===== src/rtl/adc_ctrl_pkg.sv =====
// Shared constants, state encoding and helpers for the ADC averaging scheduler.
package adc_ctrl_pkg;

  localparam int AD_W  = 12;
  localparam int ACC_W = 15;
  localparam int SCNT_W = 4;

  typedef logic [2:0] state_t;

  localparam state_t ST_IDLE      = 3'd0;
  localparam state_t ST_WAIT_TICK = 3'd1;
  localparam state_t ST_START     = 3'd2;
  localparam state_t ST_WAIT_FLAG = 3'd3;
  localparam state_t ST_ACCUM     = 3'd4;
  localparam state_t ST_DONE      = 3'd5;

  function automatic logic [SCNT_W-1:0] samples_per_burst(input logic [1:0] avg_sel);
    return 4'd1 << avg_sel;
  endfunction

endpackage


===== src/rtl/sample_tick_gen.sv =====
// Burst-period divider: one-cycle tick every (CLK_HZ/4) << period_sel cycles while en is high.
module sample_tick_gen #(
  parameter int CLK_HZ = 50_000_000
) (
  input  logic       clk,
  input  logic       rst,
  input  logic       en,
  input  logic [1:0] period_sel,
  output logic       tick
);

  localparam int BASE  = CLK_HZ / 4;
  localparam int CNT_W = $clog2(BASE * 8);

  logic [CNT_W-1:0] cnt_q, cnt_d, last_cnt;
  logic [1:0]       sel_q, sel_d;

  // The period in use is only re-sampled at a wrap, so a new period_sel never cuts a period short.
  always_comb begin
    last_cnt = CNT_W'((BASE << sel_q) - 1);
    tick     = en && (cnt_q == last_cnt);
  end

  // NOTE: every variable assigned here gets a default first, so no latch can be inferred.
  always_comb begin
    cnt_d = cnt_q + 1'b1;
    sel_d = sel_q;
    if (!en || tick) begin
      cnt_d = '0;
      sel_d = period_sel;
    end
  end

  // NOTE: state flops use non-blocking assignments so every flop samples pre-edge values.
  always_ff @(posedge clk or posedge rst) begin
    if (rst) begin
      cnt_q <= '0;
      sel_q <= '0;
    end else begin
      cnt_q <= cnt_d;
      sel_q <= sel_d;
    end
  end

endmodule


===== src/rtl/adc_avg_scheduler.sv =====
// Periodic ADC burst scheduler: issues 1/2/4/8 conversions per tick and publishes their average.
module adc_avg_scheduler
  import adc_ctrl_pkg::*;
#(
  parameter int CLK_HZ      = 50_000_000,
  parameter int TIMEOUT_CYC = 4096
) (
  input  logic            clk,
  input  logic            rst,
  input  logic            start_en,
  input  logic [1:0]      period_sel,
  input  logic [1:0]      avg_sel,
  input  logic            flag,
  input  logic [AD_W-1:0] ad,
  output logic            convert,
  output logic [AD_W-1:0] num,
  output logic            valid,
  output logic            busy,
  output logic            timeout_err
);

  localparam int TW = $clog2(TIMEOUT_CYC + 1);

  state_t              state_q, state_d;
  logic                flag_q, flag_d, start_en_q, start_en_d;
  logic [1:0]          avg_q, avg_d;
  logic [ACC_W-1:0]    acc_q, acc_d;
  logic [SCNT_W-1:0]   scnt_q, scnt_d;
  logic [TW-1:0]       wait_q, wait_d;
  logic [AD_W-1:0]     ad_q, ad_d, num_q, num_d;
  logic                valid_q, valid_d, err_q, err_d;
  logic                tick, flag_rise;

  sample_tick_gen #(.CLK_HZ(CLK_HZ)) u_tick (
    .clk        (clk),
    .rst        (rst),
    .en         (start_en),
    .period_sel (period_sel),
    .tick       (tick)
  );

  assign flag_rise = flag && !flag_q;

  always_comb begin
    state_d    = state_q;
    flag_d     = flag;
    start_en_d = start_en;
    avg_d      = avg_q;
    acc_d      = acc_q;
    scnt_d     = scnt_q;
    wait_d     = wait_q;
    ad_d       = ad_q;
    num_d      = num_q;
    valid_d    = 1'b0;
    err_d      = err_q;

    if (start_en && !start_en_q) err_d = 1'b0;

    if (!start_en) begin
      state_d = ST_IDLE;
      acc_d   = '0;
      scnt_d  = '0;
      wait_d  = '0;
    end else begin
      case (state_q)
        ST_IDLE:      state_d = ST_WAIT_TICK;
        ST_WAIT_TICK: if (tick) begin
          avg_d   = avg_sel;
          acc_d   = '0;
          scnt_d  = '0;
          state_d = ST_START;
        end
        ST_START: begin
          wait_d  = TW'(1);
          state_d = ST_WAIT_FLAG;
        end
        // wait_q counts cycles since convert; reaching TIMEOUT_CYC abandons the burst.
        ST_WAIT_FLAG: if (flag_rise) begin
          ad_d    = ad;
          state_d = ST_ACCUM;
        end else if (wait_q >= TW'(TIMEOUT_CYC - 1)) begin
          err_d   = 1'b1;
          state_d = ST_WAIT_TICK;
        end else begin
          wait_d = wait_q + 1'b1;
        end
        ST_ACCUM: begin
          acc_d   = acc_q + ACC_W'(ad_q);
          scnt_d  = scnt_q + 1'b1;
          state_d = ((scnt_q + 1'b1) < samples_per_burst(avg_q)) ? ST_START : ST_DONE;
        end
        ST_DONE: begin
          num_d   = AD_W'(acc_q >> avg_q);
          valid_d = 1'b1;
          state_d = ST_WAIT_TICK;
        end
        default: state_d = ST_IDLE;
      endcase
    end
  end

  always_ff @(posedge clk or posedge rst) begin
    if (rst) begin
      state_q    <= ST_IDLE;
      flag_q     <= 1'b0;
      start_en_q <= 1'b0;
      avg_q      <= '0;
      acc_q      <= '0;
      scnt_q     <= '0;
      wait_q     <= '0;
      ad_q       <= '0;
      num_q      <= '0;
      valid_q    <= 1'b0;
      err_q      <= 1'b0;
    end else begin
      state_q    <= state_d;
      flag_q     <= flag_d;
      start_en_q <= start_en_d;
      avg_q      <= avg_d;
      acc_q      <= acc_d;
      scnt_q     <= scnt_d;
      wait_q     <= wait_d;
      ad_q       <= ad_d;
      num_q      <= num_d;
      valid_q    <= valid_d;
      err_q      <= err_d;
    end
  end

  assign convert     = (state_q == ST_START);
  assign busy        = state_q inside {ST_START, ST_WAIT_FLAG, ST_ACCUM, ST_DONE};
  assign num         = num_q;
  assign valid       = valid_q;
  assign timeout_err = err_q;

endmodule


===== config.mk =====
export PLATFORM = ihp-sg13g2
export DESIGN_NAME = adc_avg_scheduler
export DESIGN_NICKNAME = d
export VERILOG_FILES = /design/src/rtl/adc_ctrl_pkg.sv /design/src/rtl/sample_tick_gen.sv /design/src/rtl/adc_avg_scheduler.sv
export SDC_FILE = /design/constraint.sdc
export NUM_CORES = 1
export LEC_CHECK = 0
export BUFFER_PORTS_ARGS = -buffer_cell sg13g2_buf_4
export CAP_MARGIN = 20
export CELL_PAD_IN_SITES_DETAIL_PLACEMENT = 1
export CELL_PAD_IN_SITES_GLOBAL_PLACEMENT = 1
export CORE_MARGIN = 25
export CORE_UTILIZATION = 40
export CTS_CLUSTER_DIAMETER = 30
export DETAILED_ROUTE_END_ITERATION = 10
export GPL_TIMING_DRIVEN = 1
export PLACE_DENSITY = 0.71
export SLEW_MARGIN = 40
export SYNTH_ARGS = -nofsm -noshare
export SYNTH_HDL_FRONTEND = slang
export SYNTH_SLANG_ARGS = --single-unit
export TNS_END_PERCENT = 1

===== constraint.sdc =====
create_clock -name clk -period 2.7 [get_ports clk]
set_input_delay 0.675 -clock clk [delete_from_list [all_inputs] [get_ports clk]]
set_output_delay 0.675 -clock clk [all_outputs]
set_load 0.01 [all_outputs]

===== ihp-sg13g2_excerpts/config.mk =====
# Some lines of ihp-sg13g2/config.mk
# A value set with ?= is a default, which the design's own settings replace.
export DONT_USE_CELLS += \
sg13g2_lgcp_1 \
sg13g2_sighold \
sg13g2_slgcp_1 \
sg13g2_dfrbp_2
export IO_PLACER_V ?= Metal2
export IO_PLACER_H ?= Metal3
export MIN_ROUTING_LAYER    ?= Metal2
export MAX_ROUTING_LAYER    ?= Metal5

===== ihp-sg13g2_excerpts/tech.lef =====
# Some lines of ihp-sg13g2/lef/sg13g2_tech.lef
LAYER Metal1
  TYPE ROUTING ;
  DIRECTION HORIZONTAL ;
  PITCH 0.42 ;
  WIDTH 0.16 ;
END Metal1
LAYER Metal2
  TYPE ROUTING ;
  DIRECTION VERTICAL ;
  PITCH 0.48 ;
  WIDTH 0.20 ;
END Metal2
LAYER Metal3
  TYPE ROUTING ;
  DIRECTION HORIZONTAL ;
  PITCH 0.42 ;
  WIDTH 0.20 ;
END Metal3
LAYER Metal4
  TYPE ROUTING ;
  DIRECTION VERTICAL ;
  PITCH 0.48 ;
  WIDTH 0.20 ;
END Metal4
LAYER Metal5
  TYPE ROUTING ;
  DIRECTION HORIZONTAL ;
  PITCH 0.42 ;
  WIDTH 0.20 ;
END Metal5
# Some lines of ihp-sg13g2/lef/sg13g2_stdcell.lef
SITE CoreSite
  CLASS CORE ;
  SIZE 0.48 BY 3.78 ;
END CoreSite

===== ihp-sg13g2_excerpts/setRC.tcl =====
# Some lines of ihp-sg13g2/setRC.tcl
# kohm/um and pF/um, for estimates until the routed wires are extracted.
set_layer_rc -layer Metal2 -resistance 2.53519E-03 -capacitance 1.69121E-04
set_layer_rc -layer Metal3 -resistance 1.54329E-03 -capacitance 1.82832E-04
set_layer_rc -layer Metal4 -resistance 6.31424E-04 -capacitance 1.66454E-04
set_layer_rc -layer Metal5 -resistance 6.84051E-04 -capacitance 8.57431E-05
set_wire_rc -signal -resistance 2.07259E-03 -capacitance 1.73072E-04
set_wire_rc -clock -resistance 2.48603E-03 -capacitance 1.44812E-04

===== ihp-sg13g2_excerpts/cells.lib =====
/* An excerpt, not the whole library; the values are those that the flow read. Cells: for some kinds
   of gate, the type with the most total area after synthesis (run 1). It also covers part of the
   worst setup path after layout (run 1). Some of that path's arcs have their delay table, with only
   the index points near the path's slews and loads. Of an arc's conditions, only those that set its
   delay on the path are kept. Everything else is left out. */
/* ihp-sg13g2/lib/sg13g2_stdcell_typ_1p20V_25C.lib */
library (sg13g2_stdcell_typ_1p20V_25C) {
  delay_model : table_lookup;
  capacitive_load_unit (1,pf);
  leakage_power_unit : "1pW";
  time_unit : "1ns";
  voltage_unit : "1V";
  nom_temperature : 25;
  nom_voltage : 1.2;
  operating_conditions (sg13g2_stdcell_typ_1p20V_25C) {
    process : 1;
    temperature : 25;
    voltage : 1.2;
  }
  lu_table_template (TIMING_DELAY_7x7ds1) {
    variable_1 : input_net_transition;
    variable_2 : total_output_net_capacitance;
  }
  cell (sg13g2_and4_1) {
    area : 14.5152;
    pin (X) {
      direction : "output";
      function : "(A*B*C*D)";
      timing () {
        related_pin : "B";
        timing_sense : positive_unate;
        timing_type : combinational;
        cell_rise (TIMING_DELAY_7x7ds1) {
          index_1 ("0.0966, 0.174");
          index_2 ("0.001, 0.0234");
          values ( \
            "0.157046, 0.240545", \
            "0.18056, 0.26552" \
          );
        }
      }
    }
    pin (A) {
      direction : "input";
      capacitance : 0.00236977;
    }
    pin (B) {
      direction : "input";
      capacitance : 0.00249579;
    }
    pin (C) {
      direction : "input";
      capacitance : 0.00249119;
    }
    pin (D) {
      direction : "input";
      capacitance : 0.00249915;
    }
  }
  cell (sg13g2_buf_1) {
    area : 7.2576;
    pin (X) {
      direction : "output";
      function : "A";
      timing () {
        related_pin : "A";
        timing_sense : positive_unate;
        timing_type : combinational;
        cell_fall (TIMING_DELAY_7x7ds1) {
          index_1 ("0.0966, 0.174");
          index_2 ("0.0234, 0.039");
          values ( \
            "0.142136, 0.177085", \
            "0.163464, 0.198522" \
          );
        }
      }
    }
    pin (A) {
      direction : "input";
      capacitance : 0.00226339;
    }
  }
  cell (sg13g2_dfrbpq_1) {
    area : 48.9888;
    cell_leakage_power : 510.516;
    pin (Q) {
      direction : "output";
      function : "IQ";
      timing () {
        related_pin : "CLK";
        timing_sense : non_unate;
        timing_type : rising_edge;
        cell_rise (TIMING_DELAY_7x7ds1) {
          index_1 ("0.0186, 0.0966");
          index_2 ("0.0234, 0.039");
          values ( \
            "0.221556, 0.264872", \
            "0.259702, 0.303134" \
          );
        }
      }
    }
    pin (CLK) {
      direction : "input";
      capacitance : 0.00276968;
    }
    pin (D) {
      direction : "input";
      capacitance : 0.00141962;
    }
    pin (RESET_B) {
      direction : "input";
      capacitance : 0.00508666;
    }
    ff (IQ,IQN) {
      clear : "RESET_B'";
      clocked_on : "CLK";
      next_state : "D";
    }
  }
  cell (sg13g2_mux2_1) {
    area : 18.144;
    cell_leakage_power : 246.339;
    pin (X) {
      direction : "output";
      function : "(!S*A0)+(S*A1)";
    }
    pin (A0) {
      direction : "input";
      capacitance : 0.00278055;
    }
    pin (A1) {
      direction : "input";
      capacitance : 0.00288461;
    }
    pin (S) {
      direction : "input";
      capacitance : 0.00505031;
    }
  }
  cell (sg13g2_nand2_1) {
    area : 7.2576;
    cell_leakage_power : 81.2456;
    pin (Y) {
      direction : "output";
      function : "!(A*B)";
      timing () {
        related_pin : "B";
        timing_sense : negative_unate;
        timing_type : combinational;
        cell_fall (TIMING_DELAY_7x7ds1) {
          index_1 ("0.0186, 0.0966, 0.174");
          index_2 ("0.001, 0.0234, 0.039");
          values ( \
            "0.0350609, 0.128175, 0.191859", \
            "0.0596944, 0.16506, 0.229528", \
            "0.0739712, 0.196359, 0.264002" \
          );
        }
      }
    }
    pin (A) {
      direction : "input";
      capacitance : 0.00288593;
    }
    pin (B) {
      direction : "input";
      capacitance : 0.00297812;
    }
  }
  cell (sg13g2_nor2_1) {
    area : 7.2576;
    cell_leakage_power : 82.9235;
    pin (Y) {
      direction : "output";
      function : "!(A+B)";
      timing () {
        related_pin : "B";
        timing_sense : negative_unate;
        timing_type : combinational;
        cell_fall (TIMING_DELAY_7x7ds1) {
          index_1 ("0.0966, 0.174, 0.3294");
          index_2 ("0.0234, 0.039");
          values ( \
            "0.119781, 0.157191", \
            "0.154157, 0.198188", \
            "0.205559, 0.262306" \
          );
        }
      }
    }
    pin (A) {
      direction : "input";
      capacitance : 0.00304068;
    }
    pin (B) {
      direction : "input";
      capacitance : 0.00291906;
    }
  }
  cell (sg13g2_o21ai_1) {
    area : 9.072;
    cell_leakage_power : 126.64;
    pin (Y) {
      direction : "output";
      function : "!((A1+A2)*B1)";
      timing () {
        related_pin : "B1";
        timing_sense : negative_unate;
        timing_type : combinational;
        when : "(!A1 * A2)";
        cell_fall (TIMING_DELAY_7x7ds1) {
          index_1 ("0.0186, 0.0966");
          index_2 ("0.001, 0.0234");
          values ( \
            "0.0305325, 0.125421", \
            "0.0513187, 0.164905" \
          );
        }
      }
    }
    pin (A1) {
      direction : "input";
      capacitance : 0.00337155;
    }
    pin (A2) {
      direction : "input";
      capacitance : 0.0033406;
    }
    pin (B1) {
      direction : "input";
      capacitance : 0.00320963;
    }
  }
}

### Use of the excerpt's cells after synthesis (run 1)

Instances and area
* dfrbpq_1: number 94, area of all instances 4604.9 µm²
* o21ai_1: number 64, area of all instances 580.6 µm²
* nor2_1: number 68, area of all instances 493.5 µm²
* mux2_1: number 27, area of all instances 489.9 µm²
* nand2_1: number 54, area of all instances 391.9 µm²
* buf_1: number 25, area of all instances 181.4 µm²
* and4_1: number 9, area of all instances 130.6 µm²
* other types (29): number 244, area of all instances 3067.9 µm²
* all cells: number 585, area of all instances 9940.8 µm²

### Worst setup path after layout (run 1), arc by arc

Extracted parasitics: loads include the wires, and delays are computed at the effective capacitance, not at the whole load.

* path kind: register -> register
* launch clock arrival: 0.2990 ns

Arcs
* dfrbpq_1: timing arc CLK->Q, transitions rise->rise, wire delay to the input 0.0000 ns, slew at the input 0.0284 ns, output load 0.0245 pF, cell delay 0.2293 ns
* and4_1: timing arc B->X, transitions rise->rise, wire delay to the input 0.0002 ns, slew at the input 0.1054 ns, output load 0.0220 pF, cell delay 0.2379 ns
* nand2_1: timing arc B->Y, transitions rise->fall, wire delay to the input 0.0003 ns, slew at the input 0.1127 ns, output load 0.0139 pF, cell delay 0.1251 ns
* nor3_1: timing arc A->Y, transitions fall->rise, wire delay to the input 0.0002 ns, slew at the input 0.0964 ns, output load 0.0107 pF, cell delay 0.1891 ns
* nand4_1: timing arc A->Y, transitions rise->fall, wire delay to the input 0.0002 ns, slew at the input 0.1683 ns, output load 0.0079 pF, cell delay 0.1616 ns
* or4_1: timing arc A->X, transitions fall->fall, wire delay to the input 0.0001 ns, slew at the input 0.1366 ns, output load 0.0048 pF, cell delay 0.2371 ns
* o21ai_1: timing arc A2->Y, transitions fall->rise, wire delay to the input 0.0000 ns, slew at the input 0.0469 ns, output load 0.0287 pF, cell delay 0.2653 ns
* nor2_1: timing arc B->Y, transitions rise->fall, wire delay to the input 0.0004 ns, slew at the input 0.3058 ns, output load 0.0343 pF, cell delay 0.2357 ns
* buf_1: timing arc A->X, transitions fall->fall, wire delay to the input 0.0008 ns, slew at the input 0.1709 ns, output load 0.0328 pF, cell delay 0.1833 ns
* o21ai_1: timing arc A1->Y, transitions fall->rise, wire delay to the input 0.0003 ns, slew at the input 0.1081 ns, output load 0.0056 pF, cell delay 0.1311 ns
* o21ai_1: timing arc B1->Y, transitions rise->fall, wire delay to the input 0.0001 ns, slew at the input 0.0947 ns, output load 0.0050 pF, cell delay 0.0708 ns

* arrival: 2.3678 ns
* data required time: 2.8734 ns
* slack: 0.5056 ns

==> results of run 1 <==
metal layers:
| metal | track usage | part of all wire |
|---|---|---|
| Metal2 | 0.159 | 0.58 |
| Metal3 | 0.0876 | 0.41 |
| Metal4 | 0 | 0.0079 |
| Metal5 | 0 | 0.00038 |
flip-flops by register name (all words and copies together), names as in the netlist, 2 cells and up:
name	flops
acc_q	15
ad_q	12
avg_q	2
num	12
scnt_q	4
state_q	3
u_tick.cnt_q	27
u_tick.sel_q	2
wait_q	13
worst max-delay path, delay by kind of cell, from the launching register on:
kind / cells / cell delay (ns)
buffers and inverters: 1 / 0.18
AO/OA/AOI/OAI: 3 / 0.47
flip-flops: 1 / 0.23
AND/OR/NAND/NOR: 6 / 1.20
cell usage in the layout, fill, tap and decap left out, drive strengths merged:
| cell type | n |
|---|---|
| or4 | 2 |
| a22oi | 7 |
| o21ai | 64 |
| nor2b | 9 |
| nand4 | 8 |
| nor2 | 68 |
| and4 | 9 |
| mux2 | 27 |
| a221oi | 4 |
| nand2b | 3 |
| or3 | 2 |
| nand2 | 54 |
| nand3b | 3 |
| xnor2 | 22 |
| mux4 | 12 |
| a21o | 7 |
| inv | 27 |
| and3 | 8 |
| nor4 | 6 |
| xor2 | 16 |
| and2 | 15 |
| nand3 | 30 |
| buf | 97 |
| or2 | 8 |
| a21oi | 21 |
| nor3 | 15 |
| dfrbpq | 94 |
through the flow:
stage	cells	setup slack, ns	area (um2)
after floorplan	585	0.196	9940
after global placement	619	0.460	10200
after detailed placement	619	0.350	10200
after CTS	638	0.540	11000
after global routing	638	0.311	11000
final	638	0.506	11000
power by group through the flow:
stage	clock network [mW]	logic, mW	registers [mW]
after CTS	1.34	0.0740	1.90
after global placement	0	0.0714	1.92
after detailed placement	0	0.0735	1.92
final	1.31	0.0725	1.90
after global routing	1.39	0.0811	1.90
after floorplan	0	0.0452	1.92
logic make-up after synthesis:
| logic type | synth area share |
|---|---|
| and+or+nand+nor | 0.214 |
| AOI/OAI and AO/OA | 0.100 |
| DFF | 0.463 |
| buffers and inverters | 0.0721 |
| muxes | 0.0953 |
| xor gates and xnor gates | 0.0555 |
area by class of cell:
class	count	area (um2)	share of cell area
multi-input combinational	420	4620	0.421
sequential	94	4600	0.420
timing repair buffer	80	838	0.0764
clock buffer	17	749	0.0683
inverter	25	143	0.0131
clock inverter	2	10.9	0.000993
worst max path at each step:
stage	start	end	slack, ns	cells after the start
4_1_cts	u_tick.cnt_q[0]	scnt_q[2]	0.54	10
3_5_place_dp	start_en	scnt_q[2]	0.35	10
3_3_place_gp	start_en	acc_q[3]	0.46	10
6_report	u_tick.cnt_q[0]	scnt_q[2]	0.51	10
5_1_grt	u_tick.cnt_q[0]	scnt_q[2]	0.31	10
2_1_floorplan	rst	acc_q[0]	0.20	1
==> reports/metrics.cfg, run 1 <==
[worst_hold_path]
hold_path.class = flop to flop
min_from = wait_q[12]
min_to = wait_q[12]
hold_depth = 2

[setup_path]
reg2regPathDepth = 10
worstPathArrival_ns = 2.37
cp-end-kind = flop
reg2reg_from = u_tick.cnt_q[0]
critPathMaxFanout = 7
critPathKind = flop to flop
reg2reg_to = scnt_q[2]
worstPathRequired_ns = 2.87
max_stage_delay_ns = 0.27
startpoint_type = flop
slowest_stage = o21ai_1
worst_path_most_repeated_cell = o21ai_1
path_cells = and4_1, nand2_1, nor3_1, nand4_1, or4_1, o21ai_1, nor2_1, buf_1, o21ai_1, o21ai_1
reg2reg_slack_ns = 0.51

[synthesis]
ys_seq_elements = 94
synth_cell_type_count = 36
syn_nets = 605
post_synth.cell_area_avg_um2 = 17.0
yosys-top-cells-count = dfrbpq_1 (94), nor2_1 (68), o21ai_1 (64)
yosysMostFrequentCell = dfrbpq_1
synth_flop_cell = dfrbpq_1
synth_area_um2 = 9940
synth-seq-area-share = 0.463
yosysWarningCount = 1
synth.area.top_cells = dfrbpq_1 (46%), o21ai_1 (5.8%), nor2_1 (5.0%), mux2_1 (4.9%), mux4_1 (4.6%)
synth_cells = 585
synth_top_area_frac = 0.463
synth_area_leader_cell = dfrbpq_1

[sta]
fin_skew_ns = 0.00838
hold_slack_ns = 0.279
maxClockFrequency_ghz = 0.456
tightest_slew_ns = 0.564
fin_tns_setup_ns = 0
layout_min_cycle_time_ns = 2.19
finalSetupViolCount = 0
rsz0062_at_grt = false
slew_headroom = 0.775
drv_fanout = 1
report.final.slew_viol_count = 0
fin_crit_sh = 0.813
hold_viol_final = 0

[routing]
dr.pass1.iters = 4
drt_iter0_markers = 239
wl_mm = 18.3
wl_per_cell_um = 28.7
vias = 4252
drt-metal2-wl_mm = 10.7
avgViaCountPerCell = 6.66
drc = 0
postRouteAntennaNets = 0
wl_metal4_um = 145
wl_metal3_mm = 7.45

[placement]
hpwl_mm = 14.2
place_congestion = 0.503
portBuffers = 35

[pwr]
swShare = 0.145
power_frac_comb = 0.022
power_leakage_nw = 842
power_frac_seq = 0.579
irDropWorstVdd_uv = 7040
intPower_mw = 2.81
p_clk_frac = 0.399
power_mw = 3.28
powerDensity_nw_per_um2 = 300
switchingPower_mw = 0.476

[global_route]
grt_max_degree = 17
grt_pass1_wl_mm = 29.7
antenna_found_initial = 0
grt-ovfl-total = 0
track_usage = 0.0597
first_global_vias = 4535

[floorplan]
rows = 41
die_width_um = 208
n_tap_cell = 0
die_h_um = 208
die_area_um2 = 43100
initial_core_util = 0.409
design.core.area_um2 = 24300
io_pins = 36

[clock_tree]
htreeDepth = 4
path_clk_slew_ns = 0.03
ctsRootBufferMaster = buf_8
cts.sinks = 94
cts_tree = built
cts_setup_buffers = 0
postCtsHoldBufs = 0
clock_path_buffers = 2
cts_resized = 0
insertion_delay_ns = 0.31
numCtsBuffers = 17

[flow_run]
maxCapViolCount = 0

[outcome]
violations = fanout limit
status = finished, violations left

[final_layout]
area_delta_synth_final_pct = 10.3
nets = 658
layout-drive-gt1-share = 0.103
nFillCells = 1620
diodes = 0
final_core_util = 0.451

Note: power is estimated with default switching activity, not from simulation.
==> run 2: changes to the inputs <==
- PLACE_DENSITY: 0.71 -> 0.74
- clock period: 2.7 -> 1.9 ns (I/O delays scaled with it)
==> run 2 against run 1 <==
Against the previous run:
- critical path type unchanged
- clock power grew 42%
- hold slack lost 0.017 ns
- highest routed layer is now Metal4
- wire length grew 3.9%
- first-iteration DRC count grew 2.1%
- die area is the same
- largest cell class unchanged
- largest power group unchanged
- design area grew 3.0%
- the flow still finishes with violations (fanout limit)
- global-route usage grew 0.23 points
- worst setup slack lost 0.39 ns
- count of clock-buffer cells in the layout is the same
==> reports/metrics.cfg, run 2 (synthesized netlist as in run 1, its figures left out) <==
[setup_path]
slowest_stage = a221oi_1
max_stage_delay_ns = 0.27  ; about the same
worstPathArrival_ns = 1.97  ; -0.40 ns
worstPathRequired_ns = 2.08  ; -0.79 ns
cp-end-kind = flop
critPathTopFamily = simple AND/OR/NAND/NOR gates
startpoint_type = flop
critPathKind = flop to flop
path_cells = and2_2, a221oi_1, buf_2, nor3_1, nor3_1, a221oi_1, nor4_2, or4_2, a21oi_1, mux2_1
cp.buffers_inverters = 1  ; unchanged
critPathMaxFanout = 4  ; -3

[routing]
avgViaCountPerCell = 6.51  ; -2.4%
drt_iter0_markers = 244  ; +2.1%
wl_per_cell_um = 28.4  ; -1.2%
vias = 4365  ; +2.7%
drt-metal2-wl_mm = 11.3  ; +5.8%
postRouteAntennaNets = 0  ; unchanged
drc = 0  ; unchanged
dr.pass1.iters = 4  ; unchanged
wl_metal3_mm = 7.25  ; -2.6%
maxUsedRoutingLayer = Metal4
wl_mm = 19.0  ; +3.9%
wl_metal4_um = 438  ; +200%

[sta]
setup_ws_ns = 0.117  ; -0.389 ns
maxClockFrequency_ghz = 0.561  ; +23%
fin_crit_sh = 0.938  ; +0.126
slew_headroom = 0.891  ; +0.116
finalSetupViolCount = 0  ; unchanged
hold_viol_final = 0  ; unchanged
fin_skew_ns = 0.00809  ; -0.000294 ns
layout_min_cycle_time_ns = 1.78  ; -0.411 ns
drv_fanout = 1  ; unchanged
report.final.slew_viol_count = 0  ; unchanged
fin_tns_setup_ns = 0  ; unchanged
tightest_slew_ns = 0.274  ; -0.291 ns

[placement]
place_ws_ns = 0.0102  ; -0.339 ns
portBuffers = 35  ; unchanged
hpwl_mm = 14.5  ; +2.2%
place_congestion = 0.508  ; +0.97%

[global_route]
track_usage = 0.0620  ; +0.00230
first_global_vias = 4717  ; +4.0%
grt_max_degree = 17  ; unchanged
grt-ovfl-total = 0  ; unchanged
antenna_found_initial = 0  ; unchanged
grt_pass1_wl_mm = 30.8  ; +3.8%

[final_layout]
regMostFlops = u_tick.cnt_q
nets = 691  ; +5.0%
area_delta_synth_final_pct = 13.6
largest_reg_flops = 27  ; unchanged
largestRegisters = u_tick.cnt_q: 27 flops, acc_q: 15 flops, wait_q: 13 flops
layout-drive-gt1-share = 0.133  ; +0.0292
diodes = 0  ; unchanged
layout_commonest_cell = dfrbpq_1
layout_common_cells = dfrbpq_1 (92), nor2_1 (67), buf_1 (65), o21ai_1 (64), nand2_1 (53)

[clock_tree]
numCtsBuffers = 17  ; unchanged
clock_path_buffers = 2  ; unchanged
htreeDepth = 4  ; unchanged
path_clk_slew_ns = 0.03  ; about the same
ctsRootBufferMaster = buf_8
insertion_delay_ns = 0.30  ; about the same
cts.sinks = 94  ; unchanged
postCtsHoldBufs = 0  ; unchanged
cts_tree = built

[worst_hold_path]
hold_path.class = input port to flop

[floorplan]
n_tap_cell = 0  ; unchanged
die_h_um = 208  ; unchanged
initial_core_util = 0.409  ; unchanged
die_width_um = 208  ; unchanged
io_pins = 36  ; unchanged
design.core.area_um2 = 24300  ; unchanged
die_area_um2 = 43100  ; unchanged
rows = 41  ; unchanged

[pwr]
irDropWorstVdd_uv = 6720  ; -4.5%
power_leakage_nw = 817  ; -2.9%
powerDensity_nw_per_um2 = 414  ; +38%

[outcome]
status = finished, violations left
violations = fanout limit

[flow_run]
maxCapViolCount = 0  ; unchanged

==> run 2: cell types whose count changed in the layout (fill, tap and decap cells not counted), sizes merged <==
cell  before  now
buf       97  130
==> run 2: final timing paths <==
check	startpoint	endpoint	slack (ns)	cells past startpoint
max in group asynchronous	rst	u_tick.cnt_q[9]	0.91	4
worst max-delay path	ad_q[0]	acc_q[12]	0.12	10
worst min-delay path	flag	flag_q	0.26	1
worst max register to register	ad_q[0]	acc_q[12]	0.12	10
worst min register to register	wait_q[12]	wait_q[12]	0.28	2
min in group asynchronous	rst	u_tick.cnt_q[3]	0.58	3
==> run 2: worst register-to-register path, stage by stage, from the launching register on <==
cell,delay (ns)
dfrbpq_2,0.20
and2_2,0.12
a221oi_1,0.07
buf_2,0.11
nor3_1,0.12
nor3_1,0.10
a221oi_1,0.27
nor4_2,0.13
or4_2,0.27
a21oi_1,0.09
mux2_1,0.18
==> run 2: stage by stage <==
| stage | hold WS (ns) | utilization | area [um2] | std cells | power, mW |
|---|---|---|---|---|---|
| after floorplan | 0.250 | - | 9940 | 585 | 2.78 |
| after global placement | 0.260 | 0.428 | 10400 | 646 | 2.83 |
| after detailed placement | 0.275 | 0.428 | 10400 | 646 | 2.84 |
| after CTS | 0.225 | 0.460 | 11200 | 665 | 4.70 |
| after global routing | 0.226 | 0.464 | 11300 | 671 | 4.79 |
| final | 0.262 | 0.464 | 11300 | 671 | 4.68 |
==> run 2: layer usage <==
layer / GRT usage / vias up
Metal5: 0 / -
Metal4: 0.00321 / 0
Metal3: 0.0863 / 64
Metal2: 0.168 / 2029
Metal1: - / 2272
==> run 2: final cells by class <==
type	instances	area, um2
Clock inverter	2	10.9
Fill cell	1635	13000
Sequential cell	94	4610
Multi-Input combinational cell	420	4670
Clock buffer	17	749
Inverter	25	145
Timing Repair Buffer	113	1100
==> run 2: timing repair <==
action | CTS | global route
endpoints found under the hold margin | 0 | 0
setup buffers | 0 | 6
endpoints found under the setup margin | 0 | 42
gates resized for setup | 0 | 16
==> run 2: power by group <==
| group | switching [mW] | internal (mW) | total, mW |
|---|---|---|---|
| Combinational | 0.0737 | 0.0456 | 0.119 |
| Clock | 0.595 | 1.26 | 1.86 |
| Sequential | 0.0112 | 2.69 | 2.70 |
